File: config.mk
export PLATFORM = asap7
export DESIGN_NAME = stereo_lmr_mixer_flat
export DESIGN_NICKNAME = d
export VERILOG_FILES = /design/src/rtl/radio_pkg.sv /design/src/rtl/stereo_lmr_mixer_if.sv /design/src/rtl/stereo_lmr_mixer.sv /design/src/flat_wrapper.sv
export SDC_FILE = /design/constraint.sdc
export NUM_CORES = 2
export LEC_CHECK = 0
export BUFFER_PORTS_ARGS = -buffer_cell BUFx4_ASAP7_75t_R
export CORE_UTILIZATION = 25
export CORNER = TC
export CTS_CLUSTER_SIZE = 25
export DETAILED_ROUTE_END_ITERATION = 12
export SLEW_MARGIN = 20
export SYNTH_ARGS = -nofsm -noshare
export SYNTH_HDL_FRONTEND = slang
export SYNTH_SLANG_ARGS = --single-unit
File: constraint.sdc
# times in ps, capacitances in fF
create_clock -name clock -period 1353 [get_ports clock]
set_clock_uncertainty 20 [all_clocks]
set_input_delay 270.6 -clock clock [delete_from_list [all_inputs] [get_ports clock]]
set_output_delay 270.6 -clock clock [all_outputs]
set_load 0.5 [all_outputs]
File: src/rtl/radio_pkg.sv
// Shared radio constants, state typedef and fixed-point helpers.
package radio_pkg;

  localparam int unsigned DATA_SIZE = 32;
  localparam int unsigned BITS      = 10;
  localparam int unsigned PROD_W    = 2 * DATA_SIZE;

  typedef enum logic [1:0] {
    S_READ  = 2'd0,
    S_MULT  = 2'd1,
    S_WRITE = 2'd2
  } lmr_state_e;

  // Signed divide by 2^i_bits rounding toward zero, wrapped to DATA_SIZE bits.
  // Negative values get (2^i_bits - 1) added so the arithmetic shift truncates
  // toward zero instead of toward minus infinity.
  function automatic logic [DATA_SIZE-1:0] dequantize(
    input logic signed [PROD_W-1:0] i_prod,
    input int unsigned              i_bits
  );
    logic signed [PROD_W-1:0] w_bias;
    logic signed [PROD_W-1:0] w_biased;
    w_bias   = $signed((PROD_W'(1) << i_bits) - PROD_W'(1));
    w_biased = i_prod[PROD_W-1] ? (i_prod + w_bias) : i_prod;
    return DATA_SIZE'(w_biased >>> i_bits);
  endfunction

endpackage

File: src/rtl/stereo_lmr_mixer_if.sv
// FIFO-side signals of the L-R mixer: two show-ahead inputs and one output FIFO.
interface stereo_lmr_mixer_if
  import radio_pkg::*;
#(
  parameter int unsigned DATA_SIZE = radio_pkg::DATA_SIZE
) ();

  logic [DATA_SIZE-1:0] carrier_dout;
  logic                 carrier_empty;
  logic                 carrier_rd_en;
  logic [DATA_SIZE-1:0] lmr_dout;
  logic                 lmr_empty;
  logic                 lmr_rd_en;
  logic [DATA_SIZE-1:0] mix_out;
  logic                 mix_wr_en;
  logic                 mix_full;

  // Mixer side
  modport master (
    input  carrier_dout, carrier_empty, lmr_dout, lmr_empty, mix_full,
    output carrier_rd_en, lmr_rd_en, mix_out, mix_wr_en
  );

  // FIFO / environment side
  modport slave (
    output carrier_dout, carrier_empty, lmr_dout, lmr_empty, mix_full,
    input  carrier_rd_en, lmr_rd_en, mix_out, mix_wr_en
  );

endinterface

File: src/rtl/stereo_lmr_mixer.sv
// Stereo L-R demodulating mixer: joins carrier and L-R samples, multiplies,
// dequantizes and writes the baseband sample downstream.
module stereo_lmr_mixer
  import radio_pkg::*;
#(
  parameter int unsigned DATA_SIZE = radio_pkg::DATA_SIZE,
  parameter int unsigned BITS      = radio_pkg::BITS
) (
  input logic                clock,
  input logic                reset,
  stereo_lmr_mixer_if.master bus
);

  localparam int unsigned PW = 2 * DATA_SIZE;

  lmr_state_e                  r_state;
  lmr_state_e                  w_state_nxt;
  logic signed [DATA_SIZE-1:0] r_carrier;
  logic signed [DATA_SIZE-1:0] r_lmr;
  logic signed [PW-1:0]        r_product;
  logic signed [PW-1:0]        w_product;
  logic                        w_both_ready;
  logic                        w_pop;
  logic                        w_write;

  assign w_both_ready = !bus.carrier_empty && !bus.lmr_empty;
  assign w_product    = PW'(r_carrier) * PW'(r_lmr);

  // State register
  always_ff @(posedge clock or posedge reset) begin
    if (reset) r_state <= S_READ;
    else       r_state <= w_state_nxt;
  end

  // Next-state logic: strict join on read, hold on full output FIFO
  always_comb begin
    w_state_nxt = r_state;
    case (r_state)
      S_READ:  if (w_both_ready) w_state_nxt = S_MULT;
      S_MULT:  w_state_nxt = S_WRITE;
      S_WRITE: if (!bus.mix_full) w_state_nxt = S_WRITE == r_state ? S_READ : r_state;
      default: w_state_nxt = S_READ;
    endcase
  end

  // Output strobes; both FIFOs always pop together, nothing moves in reset
  always_comb begin
    w_pop   = 1'b0;
    w_write = 1'b0;
    if (!reset) begin
      case (r_state)
        S_READ:  w_pop   = w_both_ready;
        S_WRITE: w_write = !bus.mix_full;
        default: ;
      endcase
    end
  end

  // Operand capture on the joint pop
  always_ff @(posedge clock or posedge reset) begin
    if (reset) begin
      r_carrier <= '0;
      r_lmr     <= '0;
    end else if (w_pop) begin
      r_carrier <= $signed(bus.carrier_dout);
      r_lmr     <= $signed(bus.lmr_dout);
    end
  end

  // Full-width product, updated only in S_MULT so mix_out holds through S_WRITE
  always_ff @(posedge clock or posedge reset) begin
    if (reset)                 r_product <= '0;
    else if (r_state == S_MULT) r_product <= w_product;
  end

  assign bus.carrier_rd_en = w_pop;
  assign bus.lmr_rd_en     = w_pop;
  assign bus.mix_wr_en     = w_write;
  assign bus.mix_out       = dequantize(r_product, BITS);

endmodule

File: src/flat_wrapper.sv
// flat-port wrapper written by rule: the top's interface ports become plain ports
module stereo_lmr_mixer_flat import radio_pkg::*;
#(
  parameter int unsigned DATA_SIZE = radio_pkg::DATA_SIZE,
  parameter int unsigned BITS      = radio_pkg::BITS
)
  (clock, reset, bus_carrier_dout, bus_carrier_empty, bus_lmr_dout, bus_lmr_empty, bus_mix_full, bus_carrier_rd_en, bus_lmr_rd_en, bus_mix_out, bus_mix_wr_en);
  stereo_lmr_mixer_if #(.DATA_SIZE(DATA_SIZE)) bus_i ();
  input logic clock;
  input logic reset;
  input wire logic [$bits(bus_i.carrier_dout)-1:0] bus_carrier_dout;
  input wire logic [$bits(bus_i.carrier_empty)-1:0] bus_carrier_empty;
  input wire logic [$bits(bus_i.lmr_dout)-1:0] bus_lmr_dout;
  input wire logic [$bits(bus_i.lmr_empty)-1:0] bus_lmr_empty;
  input wire logic [$bits(bus_i.mix_full)-1:0] bus_mix_full;
  output wire logic [$bits(bus_i.carrier_rd_en)-1:0] bus_carrier_rd_en;
  output wire logic [$bits(bus_i.lmr_rd_en)-1:0] bus_lmr_rd_en;
  output wire logic [$bits(bus_i.mix_out)-1:0] bus_mix_out;
  output wire logic [$bits(bus_i.mix_wr_en)-1:0] bus_mix_wr_en;
  assign bus_i.carrier_dout = bus_carrier_dout;
  assign bus_i.carrier_empty = bus_carrier_empty;
  assign bus_i.lmr_dout = bus_lmr_dout;
  assign bus_i.lmr_empty = bus_lmr_empty;
  assign bus_i.mix_full = bus_mix_full;
  assign bus_carrier_rd_en = bus_i.carrier_rd_en;
  assign bus_lmr_rd_en = bus_i.lmr_rd_en;
  assign bus_mix_out = bus_i.mix_out;
  assign bus_mix_wr_en = bus_i.mix_wr_en;
  stereo_lmr_mixer #(.DATA_SIZE(DATA_SIZE), .BITS(BITS)) u_core (.clock(clock), .reset(reset), .bus(bus_i));
endmodule
==> reports/results.md <==
| Step | Item | Reported |
|:---|:---|:---|
| outcome | Status | completed |
| logic synthesis | Most area-hungry cell type in the Yosys netlist | FAx1 |
| detailed routing | Drc violations | 0 |
| die | IO Pins | 104 |
| timing | Final hold violations | 0 |
| logic synthesis | Top cell types by occurrence after synthesis | INVx1 (1,858), FAx1 (1,014), NOR2x1 (959), BUFx2 (299), XNOR2x2 (217) |
| setup path | CP required | 1384 ps |
| clocking | CTS Buffer Depth | 2 |
| clocking | Clock input transition at the sequential cells of the worst setup and hold paths | 19 ps |
| global route | Number of global-route vias before repair | 39,530 |
| global route | Total global routing overflow | 0 |
| clocking | Number of buffers added for setup after CTS | 0 |
| finish | Count of nets after finishing | 6,660 |
| detailed routing | Initial detailed-routing violation count | 910 |
| detailed routing | First-pass DRT Iterations | 4 |
| clocking | Num CTS Buffers | 9 |
| setup path | Worst Path Arrival | 1247 ps |
| die | Core area | 0.002323 mm2 |
| logic synthesis | Warnings from Yosys | 1 |
| setup path | Critical path's top delay family | adder cells |
| clocking | H-tree Lvls | 3 |
| setup path | Crit path buf inv count | 6 |
| detailed routing | Total number of vias | 39,740 |
| timing | Post-route minimum period | 1216 ps |
| logic synthesis | Leading register cell type out of synthesis | DFFASRHQNx1 |
| logic synthesis | Area fraction of the dominant cell type after synthesis | 0.3539 |
| logic synthesis | Cell with the most instances after synthesis | INVx1 |
| finish | Fill cell total of the finished layout | 10,510 |
| setup path | Kind of end point of the critical path | flip-flop |
| placed design | Detailed Place HPWL | 12,620 um |
| setup path | Worst Setup Start Kind | flip-flop |
| setup path | Cell with the largest stage delay on the worst path | DFFASRHQNx1 |
| die | Die Y | 50.37 um |
| die | Initial Utilization | 0.2518 |
| global route | Largest net degree at the start of global routing | 92 |
| timing | Worst-Margin Slew | 212.0 ps |
| die | Site Rows | 178 |
| setup path | Critical Path Max Stage Delay | 121 ps |
| detailed routing | Total Routed Length | 14,930 um |
| placed design | Port Buffer Count | 103 |
| detailed routing | Antenna-violating nets left | 0 |
| clocking | Cts repair resizes | 0 |
| placed design | Number of placed instances, taps included | 6,008 |
| logic synthesis | Post-synthesis cell type count | 43 |
| clocking | Clock Latency Late Sink | 60 ps |
| logic synthesis | FF+latch count, synth | 109 |
| clocking | Hold-fix buffer count after cts | 0 |
| worst hold path | Class of the worst hold path | flip-flop to flip-flop |
| logic synthesis | Dominant cells by area after synthesis | FAx1 (35%), NOR2x1 (14%), INVx1 (14%), DFFASRHQNx1 (7.1%), XNOR2x2 (6.0%) |
| logic synthesis | Sequential element share of the synthesized area | 0.07065 |
| timing | Headroom to the max-slew limit | 0.3376 |
| clocking | Sink Count | 109 |
| die | Width of the die | 50.37 um |
| detailed routing | Mean routed wirelength per cell | 2.476 um |
| timing | Final setup violation count | 0 |
| timing | Final Max Slew Viols | 0 |
| finish | Fraction of layout instances using a drive strength above 1 | 0.2033 |
| placed design | Gpl congestion | 0.5900 |
| setup path | Largest fanout on the critical path | 17 |
| timing | Maximum operating frequency | 822.4 MHz |
| setup path | Cell with the most instances on the worst path | FAx1 |
| detailed routing | Routed via count divided by cell count | 6.592 |
| finish | Antenna cell count | 0 |
| timing | RSZ-0062 raised after global routing | no |
| clocking | CTS tree | built |
| global route | Global router's overall resource usage | 0.07241 |
| logic synthesis | Synthesized cell area | 584.8 um2 |
| setup path | Class of the most critical setup path | flip-flop to flip-flop |
| die | Die ar. | 0.002537 mm2 |
| timing | Period utilisation layout | 0.8987 |
| finish | Area of the multi-input gates | 439.8 um2 |
| timing | Setup_tns | 0 ps |
| run | Number of max-capacitance violations reported | 0 |
| logic synthesis | Mean cell area of the mapped netlist | 0.1058 um2 |
| finish | Sequential cell area | 41.32 um2 |
| global route | Global-route wire length before repair | 22,840 um |
| finish | Layout-stage area growth over the synthesis result | 4.046% |
| logic synthesis | Synthesized netlist cell count | 5,528 |
| clocking | Root buffer cell | BUFx16f |
| logic synthesis | Proportion of synthesized flip-flops having asynchronous set or reset | 1.000 |
| finish | Final Non-Filler Cells | 6,028 |
-- metal layers --
metal  up-vias  part of all wire  routed length, um  GRT usage
M1       13070                 -                  -          -
M2       24030              0.33               4905     0.1578
M3        2467              0.54               8066     0.1617
M4         170              0.11               1593    0.01824
M5           0             0.024                361    0.01154
M6           0                 0                  0          0
M7           -                 0                  0          0
-- path summary, 6_finish.rpt --
kind,start,depth (start not counted),slack (ps),endpoint
setup / recovery,u_core.r_lmr[0],28,137,u_core.r_product[63]
hold / removal,u_core.r_product[0],1,36,u_core.r_product[0]
setup reg to reg,u_core.r_lmr[0],28,137,u_core.r_product[63]
hold reg to reg,u_core.r_product[0],1,36,u_core.r_product[0]
max in group asynchronous,reset,4,918,u_core.r_product[30]
min in group asynchronous,reset,2,250,u_core.r_lmr[7]
-- logic make-up (layout without fill, tap and decap cells) --
logic type      Yosys count  after routing  synth area share
buf+inv                2163           2109            0.1773
simple gates           1517           1517            0.2289
fa+ha+maj              1108           1108            0.3750
xor+xnor                346            346           0.09491
compound gates          284            284           0.05320
flops                   109            109           0.07065
other cells               1            109        0.00007479
-- layout by cell type, fill, tap and decap left out, drive strengths merged --
master and instances:
INV 1864, FA 1014, NOR2 959, BUF 244
XNOR2 218, OR2 176, OA21 135, XOR2 128
NAND2 119, DFFASRHQN 109, TIEHI 109, AND2 99
MAJ 94, OR3 86, AO21 54, AND3 27
OR4 26, OAI21 26, OA211 19, AOI21 12
AND4 12, OR5 6, AO32 6, OA22 5
AO22 5, AO221 5, AOI22 4, NAND3 4
OA31 2, AOI211 2, AO31 2, AND5 2
OAI22 2, OA222 2, AOI221 2, NOR3 1
AO211 1, CKINVDC 1
-- stage by stage --
| stage | util | setup slack (ps) | cell area (um2) | hold slack, ps |
|---|---|---|---|---|
| finish | 0.2620 | 137.0 | 608.5 | 35.88 |
| global route | 0.2620 | 85.70 | 608.5 | 37.08 |
| CTS | 0.2615 | 126.8 | 607.5 | 36.20 |
| detailed placement | 0.2599 | 134.2 | 603.6 | 36.66 |
| global placement | 0.2599 | 142.7 | 603.6 | 36.40 |
| floorplan | - | 188.4 | 589.6 | 33.92 |
-- flip-flops by register name (all words and copies together) (netlist names) --
| signal | cells |
|---|---|
| u_core.r_lmr | 32 |
| u_core.r_state | 2 |
| u_core.r_product | 43 |
| u_core.r_carrier | 32 |
-- area by class of cell --
class                      count  area share
clock buffer                  10    0.004864
clock inverter                 6    0.001462
inverter                    1859      0.1337
multi-input combinational   3255      0.7228
sequential                   109     0.06790
tap                          446     0.02137
tie                          109    0.007835
timing repair buffer         234     0.04011
Power is not shown: default switching activity piles up to over one toggle a cycle in this logic, so the estimate is an artifact.
